==> src/rtl/uart_pkg.sv <==
// Shared types for the oversampling UART receiver.
// State encoding, parity modes and the parity check helper.
package uart_pkg;

  typedef enum logic [2:0] {
    ST_IDLE,
    ST_START,
    ST_DATA,
    ST_PARITY,
    ST_STOP,
    ST_BREAK_WAIT
  } rx_state_t;

  localparam int PARITY_NONE = 0;
  localparam int PARITY_EVEN = 1;
  localparam int PARITY_ODD  = 2;

  // xr is the XOR of the received data bits
  function automatic logic parity_err(
    input int   mode,
    input logic pbit,
    input logic xr
  );
    if (mode == PARITY_ODD) return pbit == xr;
    return pbit != xr;
  endfunction

endpackage

==> src/rtl/uart_sample_tick.sv <==
// Free-running prescaler producing one sample tick
// every PRESCALE clocks.
module uart_sample_tick #(
  parameter int PRESCALE = 4
) (
  input  logic clk,
  input  logic rst_n,
  output logic tick
);

  localparam int W = (PRESCALE > 1) ? $clog2(PRESCALE) : 1;
  localparam logic [W-1:0] LAST = W'(PRESCALE - 1);

  logic [W-1:0] cnt;

  always_ff @(posedge clk or negedge rst_n) begin
    if (!rst_n) begin
      cnt <= '0;
    end else if (cnt == LAST) begin
      cnt <= '0;
    end else begin
      cnt <= cnt + W'(1);
    end
  end

  assign tick = (cnt == LAST);

endmodule

==> src/rtl/uart_rx_ovs.sv <==
// Oversampling UART receiver with parity, stop-bit
// and break detection.
module uart_rx_ovs
  import uart_pkg::*;
#(
  parameter int DATA_BITS   = 8,
  parameter int PARITY_MODE = 0,
  parameter int STOP_BITS   = 1,
  parameter int OVERSAMPLE  = 16,
  parameter int PRESCALE    = 4
) (
  input  logic                 i_rx_clk,
  input  logic                 i_rx_rst,
  input  logic                 i_rx_serial,
  input  logic                 i_rx_enable,
  output logic [DATA_BITS-1:0] o_rx_data,
  output logic                 o_rx_data_valid,
  output logic                 o_rx_parity_error,
  output logic                 o_rx_frame_error,
  output logic                 o_rx_break,
  output logic                 o_rx_busy
);

  localparam int CW = $clog2(OVERSAMPLE);
  localparam logic [CW-1:0] HALF = CW'(OVERSAMPLE / 2 - 1);
  localparam logic [CW-1:0] FULL = CW'(OVERSAMPLE - 1);
  localparam logic [3:0] DLAST = 4'(DATA_BITS - 1);
  localparam logic [3:0] SLAST = 4'(STOP_BITS - 1);
  localparam bit HAS_PAR = (PARITY_MODE != PARITY_NONE);

  rx_state_t state, state_n;

  logic [1:0]           sync;
  logic                 rx_s;
  logic                 rx_q;
  logic                 fall;
  logic                 tick;
  logic                 samp;
  logic [CW-1:0]        cnt;
  logic [3:0]           bit_idx;
  logic [DATA_BITS-1:0] shreg;
  logic                 par_bit;
  logic                 stop_err;
  logic                 stop_one;
  logic                 brk_frame;
  logic                 fin;
  logic                 done;
  logic                 brk_hit;

  uart_sample_tick #(
    .PRESCALE(PRESCALE)
  ) u_tick (
    .clk  (i_rx_clk),
    .rst_n(i_rx_rst),
    .tick (tick)
  );

  assign rx_s = sync[1];
  assign fall = rx_q & ~rx_s;

  // all-zero frame including the stop sample now on the line
  assign brk_frame = (shreg == '0)
                   && (!HAS_PAR || !par_bit)
                   && !stop_one && !rx_s;

  always_comb begin
    samp = 1'b0;
    if (tick) begin
      unique case (state)
        ST_START:  samp = (cnt == HALF);
        ST_DATA,
        ST_PARITY,
        ST_STOP:   samp = (cnt == FULL);
        default:   samp = 1'b0;
      endcase
    end
  end

  always_ff @(posedge i_rx_clk or negedge i_rx_rst) begin
    if (!i_rx_rst) begin
      state <= ST_IDLE;
    end else begin
      state <= state_n;
    end
  end

  always_comb begin
    state_n = state;
    unique case (state)
      ST_IDLE: begin
        if (i_rx_enable && fall) state_n = ST_START;
      end
      ST_START: begin
        if (!i_rx_enable) state_n = ST_IDLE;
        else if (samp)
          state_n = rx_s ? ST_IDLE : ST_DATA;
      end
      ST_DATA: begin
        if (!i_rx_enable) state_n = ST_IDLE;
        else if (samp && bit_idx == DLAST)
          state_n = HAS_PAR ? ST_PARITY : ST_STOP;
      end
      ST_PARITY: begin
        if (!i_rx_enable) state_n = ST_IDLE;
        else if (samp) state_n = ST_STOP;
      end
      ST_STOP: begin
        if (!i_rx_enable) state_n = ST_IDLE;
        else if (samp && bit_idx == SLAST)
          state_n = brk_frame ? ST_BREAK_WAIT : ST_IDLE;
      end
      ST_BREAK_WAIT: begin
        if (!i_rx_enable || rx_s) state_n = ST_IDLE;
      end
      default: state_n = ST_IDLE;
    endcase
  end

  always_comb begin
    o_rx_busy = (state != ST_IDLE);
    fin       = (state == ST_STOP) && i_rx_enable
              && samp && (bit_idx == SLAST);
    done      = fin && !brk_frame;
    brk_hit   = fin && brk_frame;
  end

  always_ff @(posedge i_rx_clk or negedge i_rx_rst) begin
    if (!i_rx_rst) begin
      sync              <= 2'b11;
      rx_q              <= 1'b1;
      cnt               <= '0;
      bit_idx           <= '0;
      shreg             <= '0;
      par_bit           <= 1'b0;
      stop_err          <= 1'b0;
      stop_one          <= 1'b0;
      o_rx_data         <= '0;
      o_rx_data_valid   <= 1'b0;
      o_rx_parity_error <= 1'b0;
      o_rx_frame_error  <= 1'b0;
      o_rx_break        <= 1'b0;
    end else begin
      sync            <= {sync[0], i_rx_serial};
      rx_q            <= rx_s;
      o_rx_data_valid <= done;
      o_rx_break      <= brk_hit;

      if (state == ST_IDLE || samp) cnt <= '0;
      else if (tick) cnt <= cnt + CW'(1);

      if (state_n != state) bit_idx <= '0;
      else if (samp) bit_idx <= bit_idx + 4'd1;

      if (state == ST_DATA && samp)
        shreg <= {rx_s, shreg[DATA_BITS-1:1]};

      if (state == ST_PARITY && samp)
        par_bit <= rx_s;

      if (state != ST_STOP) begin
        stop_err <= 1'b0;
        stop_one <= 1'b0;
      end else if (samp) begin
        stop_err <= stop_err | ~rx_s;
        stop_one <= stop_one | rx_s;
      end

      if (done) begin
        o_rx_data        <= shreg;
        o_rx_frame_error <= stop_err | ~rx_s;
        o_rx_parity_error <= HAS_PAR
          ? parity_err(PARITY_MODE, par_bit, ^shreg)
          : 1'b0;
      end
    end
  end

endmodule

==> config.mk <==
export PLATFORM = ihp-sg13g2
export DESIGN_NAME = uart_rx_ovs
export DESIGN_NICKNAME = d
export VERILOG_FILES = /design/src/rtl/uart_pkg.sv /design/src/rtl/uart_sample_tick.sv /design/src/rtl/uart_rx_ovs.sv
export SDC_FILE = /design/constraint.sdc
export NUM_CORES = 1
export LEC_CHECK = 0
export BUFFER_PORTS_ARGS = -buffer_cell sg13g2_buf_2
export CAP_MARGIN = 15
export CORE_MARGIN = 25
export CORE_UTILIZATION = 52
export CTS_CLUSTER_DIAMETER = 80
export DETAILED_ROUTE_END_ITERATION = 7
export PLACE_DENSITY_LB_ADDON = 0.08
export SYNTH_ARGS = -nofsm -noshare
export SYNTH_HDL_FRONTEND = slang
export SYNTH_SLANG_ARGS = --single-unit
==> constraint.sdc <==
create_clock -name i_rx_clk -period 1.1 [get_ports i_rx_clk]
set_input_delay 0.11 -clock i_rx_clk [delete_from_list [all_inputs] [get_ports i_rx_clk]]
set_output_delay 0.11 -clock i_rx_clk [all_outputs]
set_load 0.01 [all_outputs]
==> ihp-sg13g2_excerpts/config.mk <==
# From ihp-sg13g2/config.mk (excerpt)
# A value set with ?= is a default, which the design's own settings replace.
export DONT_USE_CELLS += \
sg13g2_lgcp_1 \
sg13g2_sighold \
sg13g2_slgcp_1 \
sg13g2_dfrbp_2
export IO_PLACER_V ?= Metal2
export IO_PLACER_H ?= Metal3
export MIN_ROUTING_LAYER    ?= Metal2
export MAX_ROUTING_LAYER    ?= Metal5
==> ihp-sg13g2_excerpts/tech.lef <==
# From ihp-sg13g2/lef/sg13g2_tech.lef (excerpt)
LAYER Metal2
  TYPE ROUTING ;
  DIRECTION VERTICAL ;
  PITCH 0.48 ;
  WIDTH 0.20 ;
END Metal2
LAYER Metal3
  TYPE ROUTING ;
  DIRECTION HORIZONTAL ;
  PITCH 0.42 ;
  WIDTH 0.20 ;
END Metal3
LAYER Metal4
  TYPE ROUTING ;
  DIRECTION VERTICAL ;
  PITCH 0.48 ;
  WIDTH 0.20 ;
END Metal4
LAYER Metal5
  TYPE ROUTING ;
  DIRECTION HORIZONTAL ;
  PITCH 0.42 ;
  WIDTH 0.20 ;
END Metal5
# From ihp-sg13g2/lef/sg13g2_stdcell.lef (excerpt)
SITE CoreSite
  CLASS CORE ;
  SIZE 0.48 BY 3.78 ;
END CoreSite
==> ihp-sg13g2_excerpts/setRC.tcl <==
# From ihp-sg13g2/setRC.tcl (excerpt)
# Resistance in kohm and capacitance in pF, per um of wire. Final timing uses extracted values instead.
set_layer_rc -layer Metal2 -resistance 2.53519E-03 -capacitance 1.69121E-04
set_layer_rc -layer Metal3 -resistance 1.54329E-03 -capacitance 1.82832E-04
set_layer_rc -layer Metal4 -resistance 6.31424E-04 -capacitance 1.66454E-04
set_layer_rc -layer Metal5 -resistance 6.84051E-04 -capacitance 8.57431E-05
set_wire_rc -signal -resistance 2.07259E-03 -capacitance 1.73072E-04
set_wire_rc -clock -resistance 2.48603E-03 -capacitance 1.44812E-04
==> ihp-sg13g2_excerpts/cells.lib <==
/* Parts of the Liberty data used for synthesis and timing (excerpt, values as in the source). It
   holds, for a selection of cell families, the type with the most instances after synthesis of the
   first run. Some cells of the worst setup path after synthesis of the first run are included.
   Delay tables are given for some arcs of that path, cut to the rows and columns near its slews and
   loads. Of an arc's conditions, only those that set its delay on the path are kept. Everything
   else is left out. */
/* ihp-sg13g2/lib/sg13g2_stdcell_typ_1p20V_25C.lib */
library (sg13g2_stdcell_typ_1p20V_25C) {
  delay_model : table_lookup;
  capacitive_load_unit (1,pf);
  leakage_power_unit : "1pW";
  time_unit : "1ns";
  voltage_unit : "1V";
  input_threshold_pct_fall : 50;
  input_threshold_pct_rise : 50;
  nom_temperature : 25;
  nom_voltage : 1.2;
  output_threshold_pct_fall : 50;
  output_threshold_pct_rise : 50;
  slew_lower_threshold_pct_fall : 20;
  slew_lower_threshold_pct_rise : 20;
  slew_upper_threshold_pct_fall : 80;
  slew_upper_threshold_pct_rise : 80;
  operating_conditions (sg13g2_stdcell_typ_1p20V_25C) {
    process : 1;
    temperature : 25;
    voltage : 1.2;
  }
  lu_table_template (TIMING_DELAY_7x7ds1) {
    variable_1 : input_net_transition;
    variable_2 : total_output_net_capacitance;
  }
  cell (sg13g2_a21oi_2) {
    area : 14.5152;
    pin (Y) {
      direction : "output";
      function : "!((A1*A2)+B1)";
      max_capacitance : 0.6;
      timing () {
        related_pin : "B1";
        timing_sense : negative_unate;
        timing_type : combinational;
        when : "(A1 * !A2)";
        cell_rise (TIMING_DELAY_7x7ds1) {
          index_1 ("0.0186, 0.0966");
          index_2 ("0.001, 0.0468, 0.078");
          values ( \
            "0.0401992, 0.177198, 0.267732", \
            "0.0660543, 0.212434, 0.303201" \
          );
        }
      }
    }
    pin (A1) {
      direction : "input";
      capacitance : 0.00581304;
    }
    pin (A2) {
      direction : "input";
      capacitance : 0.00608028;
    }
    pin (B1) {
      direction : "input";
      capacitance : 0.00564011;
    }
  }
  cell (sg13g2_and4_2) {
    area : 16.3296;
    pin (X) {
      direction : "output";
      function : "(A*B*C*D)";
      max_capacitance : 0.6;
      timing () {
        related_pin : "B";
        timing_sense : positive_unate;
        timing_type : combinational;
        cell_rise (TIMING_DELAY_7x7ds1) {
          index_1 ("0.0186, 0.0966");
          index_2 ("0.001, 0.0468");
          values ( \
            "0.155848, 0.25536", \
            "0.186775, 0.286222" \
          );
        }
      }
    }
    pin (A) {
      direction : "input";
      capacitance : 0.00237367;
    }
    pin (B) {
      direction : "input";
      capacitance : 0.00249258;
    }
    pin (C) {
      direction : "input";
      capacitance : 0.00249039;
    }
    pin (D) {
      direction : "input";
      capacitance : 0.0024971;
    }
  }
  cell (sg13g2_dfrbpq_1) {
    area : 48.9888;
    cell_leakage_power : 510.516;
    pin (Q) {
      direction : "output";
      function : "IQ";
      max_capacitance : 0.3;
      timing () {
        related_pin : "CLK";
        timing_sense : non_unate;
        timing_type : rising_edge;
        cell_rise (TIMING_DELAY_7x7ds1) {
          index_1 ("0.0186, 0.0966");
          index_2 ("0.001, 0.0234");
          values ( \
            "0.156312, 0.221556", \
            "0.193883, 0.259702" \
          );
        }
      }
    }
    pin (CLK) {
      direction : "input";
      capacitance : 0.00276968;
    }
    pin (D) {
      direction : "input";
      capacitance : 0.00141962;
    }
    pin (RESET_B) {
      direction : "input";
      capacitance : 0.00508666;
    }
    ff (IQ,IQN) {
      clear : "RESET_B'";
      clocked_on : "CLK";
      next_state : "D";
    }
  }
  cell (sg13g2_inv_1) {
    area : 5.4432;
    cell_leakage_power : 63.0032;
    pin (Y) {
      direction : "output";
      function : "!(A)";
      max_capacitance : 0.3;
    }
    pin (A) {
      direction : "input";
      capacitance : 0.00286745;
    }
  }
  cell (sg13g2_mux2_1) {
    area : 18.144;
    cell_leakage_power : 246.339;
    pin (X) {
      direction : "output";
      function : "(!S*A0)+(S*A1)";
      max_capacitance : 0.3;
      timing () {
        related_pin : "S";
        timing_sense : negative_unate;
        timing_type : combinational;
        when : "(A0 * !A1)";
        cell_rise (TIMING_DELAY_7x7ds1) {
          index_1 ("0.0186, 0.0966");
          index_2 ("0.001, 0.0234, 0.039");
          values ( \
            "0.115562, 0.184804, 0.228487", \
            "0.148863, 0.218209, 0.261906" \
          );
        }
      }
    }
    pin (A0) {
      direction : "input";
      capacitance : 0.00278055;
    }
    pin (A1) {
      direction : "input";
      capacitance : 0.00288461;
    }
    pin (S) {
      direction : "input";
      capacitance : 0.00505031;
    }
  }
  cell (sg13g2_nand3_1) {
    area : 9.072;
    cell_leakage_power : 87.1848;
    pin (Y) {
      direction : "output";
      function : "!(A*B*C)";
      max_capacitance : 0.3;
      timing () {
        related_pin : "B";
        timing_sense : negative_unate;
        timing_type : combinational;
        cell_fall (TIMING_DELAY_7x7ds1) {
          index_1 ("0.0186, 0.0966, 0.174");
          index_2 ("0.001, 0.0234");
          values ( \
            "0.0533148, 0.188643", \
            "0.0793009, 0.223065", \
            "0.0964369, 0.254611" \
          );
        }
      }
    }
    pin (A) {
      direction : "input";
      capacitance : 0.00287977;
    }
    pin (B) {
      direction : "input";
      capacitance : 0.00300949;
    }
    pin (C) {
      direction : "input";
      capacitance : 0.00297917;
    }
  }
  cell (sg13g2_nor2_1) {
    area : 7.2576;
    cell_leakage_power : 82.9235;
    pin (Y) {
      direction : "output";
      function : "!(A+B)";
      max_capacitance : 0.3;
    }
    pin (A) {
      direction : "input";
      capacitance : 0.00304068;
    }
    pin (B) {
      direction : "input";
      capacitance : 0.00291906;
    }
  }
}
; ---- Word level (Yosys, flattened, before mapping)
; Index checks and enable logic that the tools add are counted.
; Widths: inputs -> output; s select.
[classes]
mux = 24
n_eq_ne = 11
addsub = 3
bitwise_logic = 4
n_reduce_logical = 25
[op_table]
columns = op, n
row1 = $mux 3, 11
row2 = $pmux 3 s6, 1
row3 = $mux 4, 4
row4 = $logic_and 1x1->1, 11
row5 = $add 4x1->4 const B, 2
row6 = $eq 4x3->1 const B, 2
row7 = $logic_not 8->1, 1
row8 = $eq 3x2->1 const B, 2
row9 = $eq 3x3->1 const B, 2
row10 = $reduce_bool 2->1, 3
row11 = $mux 1, 5
row12 = $eq 4x4->1 const B, 1
row13 = $logic_not 1->1, 4
row14 = $logic_not 4->1, 1
row15 = $mux 2, 2
row16 = $eq 3x1->1 const B, 1
row17 = $logic_not 3->1, 1
row18 = $ne 3x3->1, 1
row19 = $ne 3x3->1 const B, 1
row20 = $reduce_bool 3->1, 1
row21 = $reduce_or 3->1, 1
row22 = $add 2x1->2 const B, 1
row23 = $eq 2x2->1 const B, 1
row24 = $logic_or 1x1->1, 2
row25 = other kinds (4), 5
[totals]
input_bits = 4
regBits = 37
out_inout_bits = 13

; ---- Longest topological paths before layout
; Gate-level depths: netlist of the first run.
[depth]
word_depth = 10
depth_mapped = 8
mapped_depth_nobuf = 6

; ---- Hierarchy
; Synthesis of the first run repeated with hierarchy kept, for this count alone.
[unflattened]
hier_cells = 164
area_unflattened_um2 = 3195.1
[modules_own_cells]
columns = mod, cells_each, instances, area_each_um2, seq_area_each_um2
row1 = uart_rx_ovs, 159, 1, 3068.1, 1714.6
row2 = uart_sample_tick, 5, 1, 127.0, 98.0

; ---- Least setup slack after synthesis of the first run
; Ideal clock, no wire load.
[synth_timing]
kind = flip-flop to flip-flop
startpoint = reg u_tick.cnt[0]
endpoint = reg o_rx_data[0]
required_time_ps = 982
setup_ps = 118
arrival_ps = 1011
path_stages_with_launch = 8
setup_slack_ps = -29
path_buffers = 1
synth_period_minus_slack_ps = 1129
path_cell_list = dfrbpq_1 > and4_2 > nand3_1 > a21oi_2 > nand2_2 > or2_1 > buf_8 > mux2_1
[synth_between]
elab_chain_len = 5
[synth_lines]
columns = element, line_no
row1 = from (decl), uart_sample_tick.sv:14  ; logic [W-1:0] cnt;
row2 = from (signal assigned), uart_sample_tick.sv:22  ; cnt <= cnt + W'(1);
row3 = $eq 2x2->1, uart_sample_tick.sv:26  ; assign tick = (cnt == LAST);
row4 = $mux 1, uart_rx_ovs.sv:68  ; if (tick) begin
row5 = $logic_and 1x1->1 (2 in series), uart_rx_ovs.sv:122  ; && samp && (bit_idx == SLAST);
row6 = $logic_and 1x1->1, uart_rx_ovs.sv:123  ; done = fin && !brk_frame;
row7 = to (signal assigned), uart_rx_ovs.sv:169  ; o_rx_data <= shreg;
row8 = to (decl), uart_rx_ovs.sv:16  ; output logic [DATA_BITS-1:0] o_rx_data,
; No other way between the ends.
; A chain may end at the register's enable or synchronous reset.

; ---- Final worst setup path of the first run
[layout_timing]
startpoint = reg cnt[0]
endpoint = reg bit_idx[1]
[layout_between]
elab_chain_len = 9
elab_cells_between_ends = 18
classes_between = 3 x eq/ne / 12 x mux / 3 x reduce/logical
[layout_lines]
columns = element, line_no
row1 = from (decl), uart_rx_ovs.sv:39  ; logic [CW-1:0] cnt;
row2 = from (signal assigned), uart_rx_ovs.sv:149  ; else if (tick) cnt <= cnt + CW'(1);
row3 = $eq 4x4->1 / $eq 4x3->1 (equally long branches), "uart_rx_ovs.sv:73, uart_rx_ovs.sv:70"
row4 = $pmux 1 s2 *, uart_rx_ovs.sv:69  ; unique case (state)
row5 = $mux 1 *, uart_rx_ovs.sv:68
row6 = "$logic_and 1x1->1, on equally long branches", "uart_rx_ovs.sv:109, uart_rx_ovs.sv:100"
row7 = "$mux 3, on equally long branches", "uart_rx_ovs.sv:109, uart_rx_ovs.sv:100"
row8 = "$mux 3, on equally long branches", "uart_rx_ovs.sv:108, uart_rx_ovs.sv:99"
row9 = $pmux 3 s6, uart_rx_ovs.sv:89  ; unique case (state)
row10 = $ne 3x3->1, uart_rx_ovs.sv:151  ; if (state_n != state) bit_idx <= '0;
row11 = $mux 4 / $reduce_bool 2->1 (equally long branches), -
row12 = to (signal assigned), uart_rx_ovs.sv:152  ; else if (samp) bit_idx <= bit_idx + 4'd1;
row13 = to (decl), uart_rx_ovs.sv:40  ; logic [3:0] bit_idx;
; Mark *: on every way between the ends. The rest lies on a longest branch, timed or not.

; ---- Cells and area after synthesis of the first run, for the excerpt's cell types
[synth_cell_usage]
columns = cell, n, area_um2
row1 = dfrbpq_1, 37, 1812.6
row2 = mux2_1, 16, 290.3
row3 = nor2_1, 12, 87.1
row4 = nand3_1, 11, 99.8
row5 = inv_1, 9, 49.0
row6 = a21oi_2, 2, 29.0
row7 = and4_2, 1, 16.3
row8 = other types (25), 74, 825.5
row9 = total, 162, 3209.6

; ---- Worst setup path after synthesis of the first run, arc by arc
; Ideal clock, no wire load.
[synth_launch]
kind = flip-flop to flip-flop
launch_clock_arrival_ns = 0.0000
[synth_path_arcs]
columns = cell, arc, edge_in_out, input_slew_ns, fanout, load_cap_pF, cell_delay_ns
row1 = dfrbpq_1, CLK to Q, rise to rise, 0.0000, 5, 0.0169, 0.1935
row2 = and4_2, B to X, rise to rise, 0.0781, 3, 0.0143, 0.2083
row3 = nand3_1, B to Y, rise to fall, 0.0642, 1, 0.0055, 0.0967
row4 = a21oi_2, B1 to Y, fall to rise, 0.0772, 4, 0.0172, 0.1106
row5 = nand2_2, B to Y, rise to fall, 0.1047, 2, 0.0052, 0.0692
row6 = or2_1, B to X, fall to fall, 0.0419, 1, 0.0084, 0.1171
row7 = buf_8, A to X, fall to fall, 0.0452, 10, 0.0478, 0.0923
row8 = mux2_1, S to X, fall to rise, 0.0341, 1, 0.0014, 0.1234
[synth_capture]
arrival_ns = 1.0111
required_time_ns = 0.9818
setup_slack_ns = -0.0293

==> results of run 1 <==
==> cells by family (layout without fill, tap and decap cells) <==
kind of cell,after synthesis,count (layout)
other,1,1
XOR/XNOR,10,10
buffers and inverters,15,101
flip-flops,37,37
AO/OA/AOI/OAI,22,22
AND/OR/NAND/NOR,60,60
multiplexers,17,17
==> sequential cells by signal, summed over array words and instances, names as in the netlist <==
name / flops
o_rx_data_valid: 1
o_rx_frame_error: 1
u_tick.cnt: 2
stop_one: 1
bit_idx: 4
shreg: 8
o_rx_data: 8
rx_q: 1
cnt: 4
state: 3
stop_err: 1
sync: 2
o_rx_break: 1
==> cell type report <==
type | instances | share of cell area, %
sequential | 37 | 45.5
multi-input combinational | 109 | 31.7
timing repair buffer | 80 | 17.6
clock buffer | 9 | 3.26
inverter | 9 | 1.36
clock inverter | 3 | 0.407
tie | 1 | 0.181
==> through the flow <==
step                      power (mW)  setup slack (ps)
after CTS                       2.55             -75.5
after floorplan                 1.88              1.08
after global placement          1.93             -88.1
after global routing            2.62              -196
final                           2.54              -109
after detailed placement        1.93              -116
==> cells in the final DEF (no fill, tap or decap), drive strengths merged, types with 3 or more instances in the layout <==
cell,instances
nand2b,5
xor2,7
nor2,14
dfrbpq,37
o21ai,7
nand2,12
mux2,17
nor2b,4
inv,12
and2,3
a21oi,9
buf,88
nand3,11
xnor2,3
nor4,3
==> per-layer routing <==
layer	routed length [µm]	GRT usage, %	up-vias
Metal5	0	0	-
Metal4	227	0.115	0
Metal3	2400	7.73	39
Metal2	2970	13.3	622
Metal1	-	-	756
==> timing repair <==
action,4_1_cts,5_1_grt
endpoints found under the setup margin,19,28
endpoints found under the hold margin,1,0
resized for setup,7,23
setup buffers,3,5
hold buffers,1,0
pin swaps,11,16
==> final timing paths <==
check,start,endpoint,slack [ps]
setup reg to reg,cnt[0]$_DFFE_PN0P_,bit_idx[1]$_DFFE_PN0P_,-110
setup / recovery,cnt[0]$_DFFE_PN0P_,bit_idx[1]$_DFFE_PN0P_,-110
hold / removal,i_rx_enable,state[1]$_DFF_PN0_,100
hold reg to reg,sync[0]$_DFF_PN1_,sync[1]$_DFF_PN1_,210
max in group asynchronous,i_rx_rst,cnt[2]$_DFFE_PN0P_,640
min in group asynchronous,i_rx_rst,shreg[0]$_DFFE_PN0P_,110
==> worst register-to-register path, stage delays in order, from the launching register on <==
cell	delay [ps]
dfrbpq_1	190
and4_2	210
nand3_1	110
a21oi_2	100
buf_2	100
a221oi_1	70
o21ai_1	170
buf_2	120
nor2_1	30
==> power groups by stage <==
| stage | combinational [mW] | sequential (mW) | clock, mW |
|---|---|---|---|
| floorplan | 0.0397 | 1.84 | 0 |
| global placement | 0.0855 | 1.84 | 0 |
| detailed placement | 0.0895 | 1.84 | 0 |
| CTS | 0.0930 | 1.82 | 0.635 |
| global route | 0.111 | 1.82 | 0.689 |
| finish | 0.0985 | 1.82 | 0.614 |
==> results.md, run 1 <==
- Setup TNS Final: -1000 ps
- Cells on worst reg2reg path: 8
- Post-layout util: 68.2%
- Number of diodes: 0
- XOR/XNOR Fraction of Synth Area: 4.52%
- Final cell count without fillers: 248
- Sequential power share: 71.9%
- Final setup viols: 20
- Initial antenna violation count: 0
- PwrDens: 632 nW/µm²
- GR Util All Layers: 5.12%
- Clock buffer depth: 2
- CP Launch Type: flop
- Skew final: 10.3 ps
- Count leader, synth: dfrbpq_1
- Post-synth top flop: dfrbpq_1
- Seq/Total Area, Yosys: 56.5%
- Yosys Warn Count: 1
- Dominant cell type by area after synthesis: dfrbpq_1
- Core area: 5880 µm²
- Final Cell Area: 4010 µm²
- Sw frac: 14.5%
- Top post-synthesis cells by area: dfrbpq_1, mux2_1, xor2_1
- WP buf/inv: 2
- Post-synthesis cell area: 3210 µm²
- Post-Route WL: 5600 µm
- Worst-Skew Late Latency: 230 ps
- Clock group share of total power: 24.2%
- CP delay by family, top: simple AND/OR/NAND/NOR gates
- Min-Delay Path Class: input pin to flop
- Final ANT Viol Nets: 0
- Comb power frac: 3.9%
- Worst-path cell chain: and4_2 > nand3_1 > a21oi_2 > buf_2 > a221oi_1 > o21ai_1 > buf_2 > nor2_1
- DP Area: 3710 µm²
- Tap cells: 0
- Layout filler cell count: 287
- Die area: 16500 µm²
- Root Buffer: buf_4
- Violated checks: negative setup slack
- Worst path depth: 8
- Leakage: 140 nW
- Largest family of logic cells by synthesized area: simple AND/OR/NAND/NOR gates
- Status: finished with violations
- Yosys reg bits: 37
- Clock Pin Slew Worst Setup and Hold Paths: 50 ps
- Fmax: 0.827 GHz
- Share of the synthesized area in the top cell type: 56.5%
- Min-Delay Path Depth: 3
- Post-synth top cells: dfrbpq_1, mux2_1, nor2_1
- WL per Instance: 22.6 µm
- WS Path Type: flop to flop
- Sink Count: 37
- Synth cell types: 32
- Final hold viol count: 0
- First-pass GRT wire length: 9100 µm
- Placer Congestion: 0.488
- Share of cells above drive strength 1: 27.0%
- Starting DRT DRC Count: 88
- Gr ovfl total: 0
- Period utilization: 110%
- Vias in the first global route: 1489
- IO buf count: 15
- Cts bufs inserted: 9
- Max-cap violations: 0
- Nets: 251
- Cells after DPL: 229
- Initial Util: 54.6%
- Worst hold margin: 98.0 ps
- Drt drc: 0
- Syn_nets: 166
- Power Internal: 2.17 mW
- CP Capture Type: flop
- RSZ-0062 raised after global routing: true
- Crit path DAT: 1320 ps
- CP Max Fanout: 3
- Simple-Gate Fraction of Synth Area: 17.7%
- Syn avg cell area: 19.8 µm²
- Fin worst setup slack: -109 ps
- Die Span X: 129 µm
- Reg area: 1830 µm²
- TritonCTS clock tree: built
- Cell mode on critical path: buf_2
- Post-synthesis mux area share: 9.67%
- Area grow syn2layout: 25.0%
- Vias after detailed routing: 1417
- Cells after synthesis: 162
- Worst VDD drop: 3.83 mV
- Compound-Gate Fraction of Synth Area: 7.23%
- Die Y: 129 µm
- # IOs: 17
- Standard-cell rows: 20
- Min cycle time layout: 1210 ps
- Crit-path slowest cell: and4_2
- Pin count of the biggest net entering global routing: 9
- H-tree Lvls: 3
- Footprint of the multi-input gates: 1270 µm²
- Slew Viols, Final: 0
- Vias/cell: 5.71
- Rel. slew slack: 90.8%
- Post-DP HPWL: 4290 µm
- Max-fanout violation count: 0
- Drt first pass iters: 4
- Crit-path max cell delay: 210 ps
- CP Data Required Time: 1210 ps
- Slew at the pin with the worst max-slew slack: 230 ps
- Sw power: 0.368 mW
Note: power is estimated with default switching activity, not from simulation.
==> inputs of run 2 (changes only) <==
SKIP_LAST_GASP = 1   (was not set)
SYNTH_HIERARCHICAL = 1   (was not set)
==> run 2 against run 1 <==
Effect of this change: the run still ends with negative setup slack unresolved; cell count grew 2.4%; hold slack lost 23 ps; clock-buffer cell count unchanged; critical path depth stayed put; sequential cell count unchanged; synthesized cell count increased by 1.2%; combinational power down 6.6%.
==> results.md, run 2 <==
- Core area: 5880 µm² (unchanged)
- Leakage: 140 nW (+0.50%)
- Root Buffer: buf_4
- Tap cells: 0 (unchanged)
- Synth cell types: 30 (-6.3%)
- Initial antenna violation count: 0 (unchanged)
- Clock Pin Slew Worst Setup and Hold Paths: 40 ps (about the same)
- CP Launch Type: flop
- IO buf count: 15 (unchanged)
- Die area: 16500 µm² (-0.28%)
- Final cell count without fillers: 254 (+2.4%)
- H-tree Lvls: 3 (unchanged)
- Die Span X: 128 µm (-0.14%)
- Sw frac: 14.1% (-0.37 points)
- Syn avg cell area: 19.5 µm² (-1.7%)
- Commonest non-fill, non-tap cell in the layout: buf_1
- Yosys Warn Count: 4 (+3)
- Crit-path max cell delay: 210 ps (about the same)
- DP Area: 3660 µm² (-1.4%)
- Violated checks: negative setup slack
- Worst-Skew Late Latency: 220 ps (about the same)
- Post-synthesis cell area: 3200 µm² (-0.45%)
- Skew final: 3.54 ps (-6.72 ps)
- Crit-path slowest cell: dfrbpq_1
- Fin worst setup slack: -132 ps (-22.6 ps)
- Worst hold margin: 75.1 ps (-22.8 ps)
- Rel. slew slack: 91.3% (+0.45 points)
- Vias in the first global route: 1490 (+0.067%)
- Most frequent cells in the layout: buf_1, dfrbpq_1, buf_2
- Dominant cell type by area after synthesis: dfrbpq_1
- First-pass GRT wire length: 8880 µm (-2.4%)
- Vias/cell: 5.57 (-2.6%)
- Final hold viol count: 0 (unchanged)
- Share of cells above drive strength 1: 22.8% (-4.2 points)
- Post-DP HPWL: 4100 µm (-4.4%)
- Max-cap violations: 0 (unchanged)
- Sequential power share: 72.3% (+0.4 points)
- Status: finished with violations
- Power Internal: 2.16 mW (-0.33%)
- Placer Congestion: 0.501 (+2.6%)
- Pin count of the biggest net entering global routing: 9 (unchanged)
- Slew at the pin with the worst max-slew slack: 218 ps (-11.2 ps)
- Worst path depth: 8 (unchanged)
- WL per Instance: 21.6 µm (-4.4%)
- GR Util All Layers: 4.99% (-0.13 points)
- Cell mode on critical path: buf_2
- Gr ovfl total: 0 (unchanged)
- Min-Delay Path Class: input pin to asynchronous set/reset pin
- Final setup viols: 28 (+40%)
- CP Max Fanout: 4 (+1)
- Clock buffer depth: 2 (unchanged)
- Worst VDD drop: 3.60 mV (-6.1%)
- Post-Route WL: 5490 µm (-2.1%)
- Cts bufs inserted: 9 (unchanged)
- WS Path Type: flop to flop
- RSZ-0062 raised after global routing: true
- Syn_nets: 168 (+1.2%)
- CP Capture Type: flop
- CP Data Required Time: 1210 ps (about the same)
- Comb power frac: 3.7% (-0.2 points)
- Sw power: 0.356 mW (-3.3%)
- Period utilization: 112% (+2.1 points)
- Max-fanout violation count: 0 (unchanged)
- Yosys reg bits: 37 (unchanged)
- TritonCTS clock tree: built
- Standard-cell rows: 20 (unchanged)
- Starting DRT DRC Count: 81 (-8.0%)
- Number of diodes: 0 (unchanged)
- Sink Count: 37 (unchanged)
- Setup TNS Final: -2310 ps (-1310 ps)
- Fmax: 0.812 GHz (-1.8%)
- CP delay by family, top: simple AND/OR/NAND/NOR gates
- Crit path DAT: 1340 ps (+20 ps)
- Clock group share of total power: 24.0% (-0.2 points)
- Slew Viols, Final: 0 (unchanged)
- Count leader, synth: dfrbpq_1
- Seq/Total Area, Yosys: 56.7% (+0.26 points)
- WP buf/inv: 2 (unchanged)
- Initial Util: 54.4% (-0.25 points)
- Final Cell Area: 4040 µm² (+0.72%)
- Area grow syn2layout: 26.5%
- Drt first pass iters: 4 (unchanged)
- Top post-synthesis cells by area: dfrbpq_1, mux2_1, nor2_1
- # IOs: 17 (unchanged)
- Layout filler cell count: 278 (-3.1%)
- Post-synth top cells: dfrbpq_1, nor2_1, mux2_1
- Worst-path cell chain: nor2b_2 > nand2b_2 > a221oi_1 > buf_2 > buf_2 > and3_1 > o21ai_1 > nor2_1
- Final ANT Viol Nets: 0 (unchanged)
- Min cycle time layout: 1230 ps (+22.6 ps)
- Cells after DPL: 228 (-0.44%)
- Vias after detailed routing: 1414 (-0.21%)
- Cells on worst reg2reg path: 8 (unchanged)
- Die Y: 128 µm (-0.14%)
- Cells after synthesis: 164 (+1.2%)
- Share of the synthesized area in the top cell type: 56.7% (+0.26 points)
- Largest registers: o_rx_data: 8 flops, shreg: 8 flops
- Post-synth top flop: dfrbpq_1
- PwrDens: 623 nW/µm² (-1.5%)
- Nets: 257 (+2.4%)
- Drt drc: 0 (unchanged)
[run 2: cell families after synthesis]
family | count (synthesis) | synth area share [%]
other | 1 | 0.227
buffers and inverters | 18 | 5.96
AND/OR/NAND/NOR | 63 | 18.1
flip-flops | 37 | 56.7
multiplexers | 15 | 8.52
AO/OA/AOI/OAI | 22 | 6.87
XOR/XNOR | 8 | 3.63
[run 2: stage by stage]
step / worst slack, ps / power, mW / utilization (%)
3_5_place_dp: -150 / 1.93 / 62.3
6_report: -132 / 2.52 / 68.7
5_1_grt: -249 / 2.61 / 68.7
3_3_place_gp: -104 / 1.93 / 62.3
2_1_floorplan: -147 / 1.89 / -
4_1_cts: -117 / 2.53 / 67.2
[run 2: power by group through the flow]
| stage | registers [mW] | clock network, mW | logic, mW |
|---|---|---|---|
| detailed placement | 1.84 | 0 | 0.0869 |
| global placement | 1.84 | 0 | 0.0843 |
| CTS | 1.82 | 0.623 | 0.0896 |
| global route | 1.82 | 0.684 | 0.103 |
| floorplan | 1.84 | 0 | 0.0444 |
| finish | 1.82 | 0.604 | 0.0920 |
[run 2: per-layer routing]
layer   global-route usage, %  share of wire [%]  wire length, µm
Metal5                      0                  0                0
Metal4                      0                2.1              114
Metal3                   7.37                 42             2320
Metal2                   13.3                 56             3060
[run 2: final cells by class]
cell class	count	area, µm²	share of cell area, %
Sequential cell	37	1810	44.9
Multi-Input combinational cell	108	1250	31.0
Tie cell	1	7.26	0.180
Clock buffer	9	131	3.23
Inverter	10	56.2	1.39
Clock inverter	3	16.3	0.404
Timing Repair Buffer	86	766	18.9
[run 2: timing repair]
| item | 4_1_cts | 5_1_grt |
|---|---|---|
| endpoints found under the setup margin | 28 | 30 |
| setup buffers | 11 | 3 |
| pin swaps | 7 | 3 |
| hold buffers | 1 | 0 |
| endpoints found under the hold margin | 1 | 0 |
| resized for setup | 6 | 15 |
[run 2: final timing paths]
kind,start,to,slack (ps)
worst max-delay path,state[0]$_DFF_PN0_,bit_idx[1]$_DFFE_PN0P_,-130
worst min-delay path,i_rx_rst,state[0]$_DFF_PN0_,80
worst max register to register,state[0]$_DFF_PN0_,bit_idx[1]$_DFFE_PN0P_,-130
worst min register to register,sync[0]$_DFF_PN1_,sync[1]$_DFF_PN1_,200
max in group asynchronous,i_rx_rst,o_rx_data[4]$_DFFE_PN0P_,610
min in group i_rx_clk,sync[0]$_DFF_PN1_,sync[1]$_DFF_PN1_,200
==> inputs of run 3 (changes only) <==
ABC_AREA = 1   (was not set)
==> run 3 against run 2 <==
Effect of this change: the flow still finishes with violations (negative setup slack); sequential power about the same; cell area increased by 1.3%; clock power increased by 10%; hold slack improved by 50 ps; critical path depth increased by 3; sequential cell count unchanged; register-to-register slack got worse by 100 ps; synthesized area decreased by 2.5%; die area decreased by 1.5%; non-clock buffer count decreased by 1; critical endpoint is now o_rx_data[0]$_DFFE_PN0P_; highest routed layer unchanged.
==> results.md, run 3 <==
- Fin worst setup slack: -234 ps (-102 ps)
- Count leader, synth: nand2_1
- Compound-Gate Fraction of Synth Area: 6.70% (-0.17 points)
- Yosys Warn Count: 4 (unchanged)
- Commonest non-fill, non-tap cell in the layout: buf_1
- Final hold viol count: 0 (unchanged)
- Number of diodes: 0 (unchanged)
- Violated checks: negative setup slack
- Setup TNS Final: -3400 ps (-1090 ps)
- Layout filler cell count: 305 (+9.7%)
- R2r setup slk: -230 ps (-100 ps)
- Starting DRT DRC Count: 68 (-16%)
- Post-synth top cells: nand2_1, dfrbpq_1, inv_1
- Placer Congestion: 0.464 (-7.3%)
- Rel. slew slack: 90.1% (-1.2 points)
- Cells after synthesis: 192 (+17%)
- Syn_nets: 196 (+17%)
- CP Max Fanout: 6 (+2)
- Slew at the pin with the worst max-slew slack: 248 ps (+29.3 ps)
- Post-Route WL: 5680 µm (+3.4%)
- Vias in the first global route: 1646 (+10%)
- First-pass GRT wire length: 9420 µm (+6.0%)
- # IOs: 17 (unchanged)
- Skew final: 9.65 ps (+6.11 ps)
- Die Span X: 127 µm (-0.77%)
- Fmax: 0.750 GHz (-7.6%)
- Initial Util: 53.7% (-0.70 points)
- CP Launch Type: flop
- Largest registers: o_rx_data: 8 flops, shreg: 8 flops
- Cells on worst reg2reg path: 11 (+3)
- Syn avg cell area: 16.2 µm² (-17%)
- Worst r2r dst: o_rx_data[0]$_DFFE_PN0P_
- Dominant cell type by area after synthesis: dfrbpq_1
- PwrDens: 630 nW/µm² (+1.1%)
- Min cycle time layout: 1330 ps (+102 ps)
- Share of the synthesized area in the top cell type: 58.2% (+1.5 points)
- Post-synthesis mux area share: 0.582% (-7.9 points)
- Routed length on Metal3: 2280 µm (-1.6%)
- Clock buffer depth: 2 (unchanged)
- Wl on Metal2: 3170 µm (+3.7%)
- Reg2reg start: u_tick/cnt[0]$_DFF_PN0_
- Max-cap violations: 0 (unchanged)
- Final cell count without fillers: 289 (+14%)
- Cts bufs inserted: 9 (unchanged)
- Vias after detailed routing: 1521 (+7.6%)
- Pre-CTS setup slack: -201 ps (-50.8 ps)
- RSZ-0062 raised after global routing: true
- Core area: 5810 µm² (-1.2%)
- CP Data Required Time: 1200 ps (about the same)
- Sink Count: 37 (unchanged)
- GR Util All Layers: 5.14% (+0.16 points)
- H-tree Lvls: 3 (unchanged)
- Tap cells: 0 (unchanged)
- Drt drc: 0 (unchanged)
- WS Path Type: flop to flop
- Die area: 16200 µm² (-1.5%)
- Standard-cell rows: 20 (unchanged)
- Final Cell Area: 4090 µm² (+1.3%)
- Cells after DPL: 261 (+14%)
- Nets: 288 (+12%)
- Reg area: 1820 µm² (+0.20%)
- Area grow syn2layout: 31.3%
- Drt first pass iters: 4 (unchanged)
- Most frequent cells in the layout: buf_1, dfrbpq_1, nand2_1
- Final ANT Viol Nets: 0 (unchanged)
- Post-synthesis cell area: 3120 µm² (-2.5%)
- TritonCTS clock tree: built
- IO buf count: 15 (unchanged)
- Root Buffer: buf_4
- Worst VDD drop: 11.2 mV (+210%)
- Synth cell types: 24 (-20%)
- Vias/cell: 5.26 (-5.5%)
- Largest family of logic cells by synthesized area: simple AND/OR/NAND/NOR gates
- XOR/XNOR Fraction of Synth Area: 1.86% (-1.8 points)
- Period utilization: 121% (+9.3 points)
- Simple-Gate Fraction of Synth Area: 25.0% (+6.9 points)
- Seq/Total Area, Yosys: 58.2% (+1.5 points)
- Clock Pin Slew Worst Setup and Hold Paths: 50 ps (about the same)
- Post-DP HPWL: 4160 µm (+1.4%)
- Post-synth top flop: dfrbpq_1
- Max-fanout violation count: 0 (unchanged)
- Leakage: 127 nW (-9.2%)
- Pin count of the biggest net entering global routing: 9 (unchanged)
- Top post-synthesis cells by area: dfrbpq_1, nand2_1, o21ai_1
- Initial antenna violation count: 0 (unchanged)
- Status: finished with violations
- Crit path DAT: 1440 ps (+100 ps)
- DP Area: 3680 µm² (+0.60%)
- Share of cells above drive strength 1: 24.2% (+1.4 points)
- WL per Instance: 19.6 µm (-9.1%)
- Metal4 wire length: 228 µm (+100%)
- Yosys reg bits: 37 (unchanged)
- Die Y: 127 µm (-0.77%)
- CP Capture Type: flop
- Slew Viols, Final: 0 (unchanged)
- Footprint of the multi-input gates: 1160 µm² (-7.2%)
- Min-Delay Path Class: input pin to asynchronous set/reset pin
- Final setup viols: 26 (-7.1%)
- Gr ovfl total: 0 (unchanged)
- Worst-Skew Late Latency: 230 ps (about the same)
## run 3: changes by cell type after synthesis, sizes merged, moves of 7 or more
cell,before,now
nand4,7,0
nor3,2,13
o21ai,5,19
nand2,7,47
a21oi,13,4
inv,10,28
mux2,15,1
## run 3: final cells by class
class                   instances  share of cell area, %
flip-flops and latches         37                   44.4
clock buffers                  13                   3.90
inverters                      28                   4.70
repair buffers                 85                   18.0
clock inverters                 3                  0.399
tie cells                       1                  0.177
multi-input cells             122                   28.4
## run 3: per-stage QoR
step / utilization (%) / total power [mW] / hold WS (ps)
global placement: 63.4 / 1.92 / 185
finish: 70.5 / 2.58 / 126
CTS: 70.0 / 2.59 / 120
global route: 70.5 / 2.66 / 124
detailed placement: 63.4 / 1.92 / 184
floorplan: - / 1.88 / 161
## run 3: worst max-delay path by stage
| stage | start | end | slack [ps] | cells past startpoint |
|---|---|---|---|---|
| 2_1_floorplan | u_tick/cnt[0]$_DFF_PN0_ | o_rx_data[1]$_DFFE_PN0P_ | -130 | 12 |
| 3_3_place_gp | u_tick/cnt[0]$_DFF_PN0_ | bit_idx[3]$_DFFE_PN0P_ | -130 | 12 |
| 3_5_place_dp | u_tick/cnt[0]$_DFF_PN0_ | bit_idx[2]$_DFFE_PN0P_ | -200 | 12 |
| 4_1_cts | u_tick/cnt[0]$_DFF_PN0_ | bit_idx[2]$_DFFE_PN0P_ | -200 | 12 |
| 5_1_grt | u_tick/cnt[0]$_DFF_PN0_ | bit_idx[2]$_DFFE_PN0P_ | -340 | 12 |
| 6_report | u_tick/cnt[0]$_DFF_PN0_ | o_rx_data[0]$_DFFE_PN0P_ | -230 | 11 |
## run 3: per-layer routing
layer,part of all wire [%],GRT usage (%),up-vias
Metal3,40,7.74,39
Metal1,-,-,824
Metal5,0,0,-
Metal2,56,13.5,658
Metal4,4.0,0,0
## run 3: critical path, stage by stage, from the launching register on
cell      delay (ps)
dfrbpq_2         190
nand2_2           60
inv_4             40
inv_4             30
nor3_2           110
nand2_2           70
nor2b_2          120
nand3_1          160
inv_1             70
nand2_2          140
buf_1            110
mux2_1           120
## run 3: where the power goes
group	internal [mW]	switching, mW
clock	0.349	0.318
sequential	1.82	0.00402
combinational	0.0307	0.0569
total	2.20	0.379
## run 3: timing repair
item                       4_1_cts  5_1_grt
setup endpoints to repair       25       31
hold endpoints to repair         1        0
setup buffers                   19        6
hold buffers                     1        0
pin swaps                        3        3
resized for setup               13       14
## run 3: cell families after synthesis
group,Yosys count
XOR/XNOR,4
flip-flops,37
AO/OA/AOI/OAI,23
buffers and inverters,32
multiplexers,1
AND/OR/NAND/NOR,94
other,1
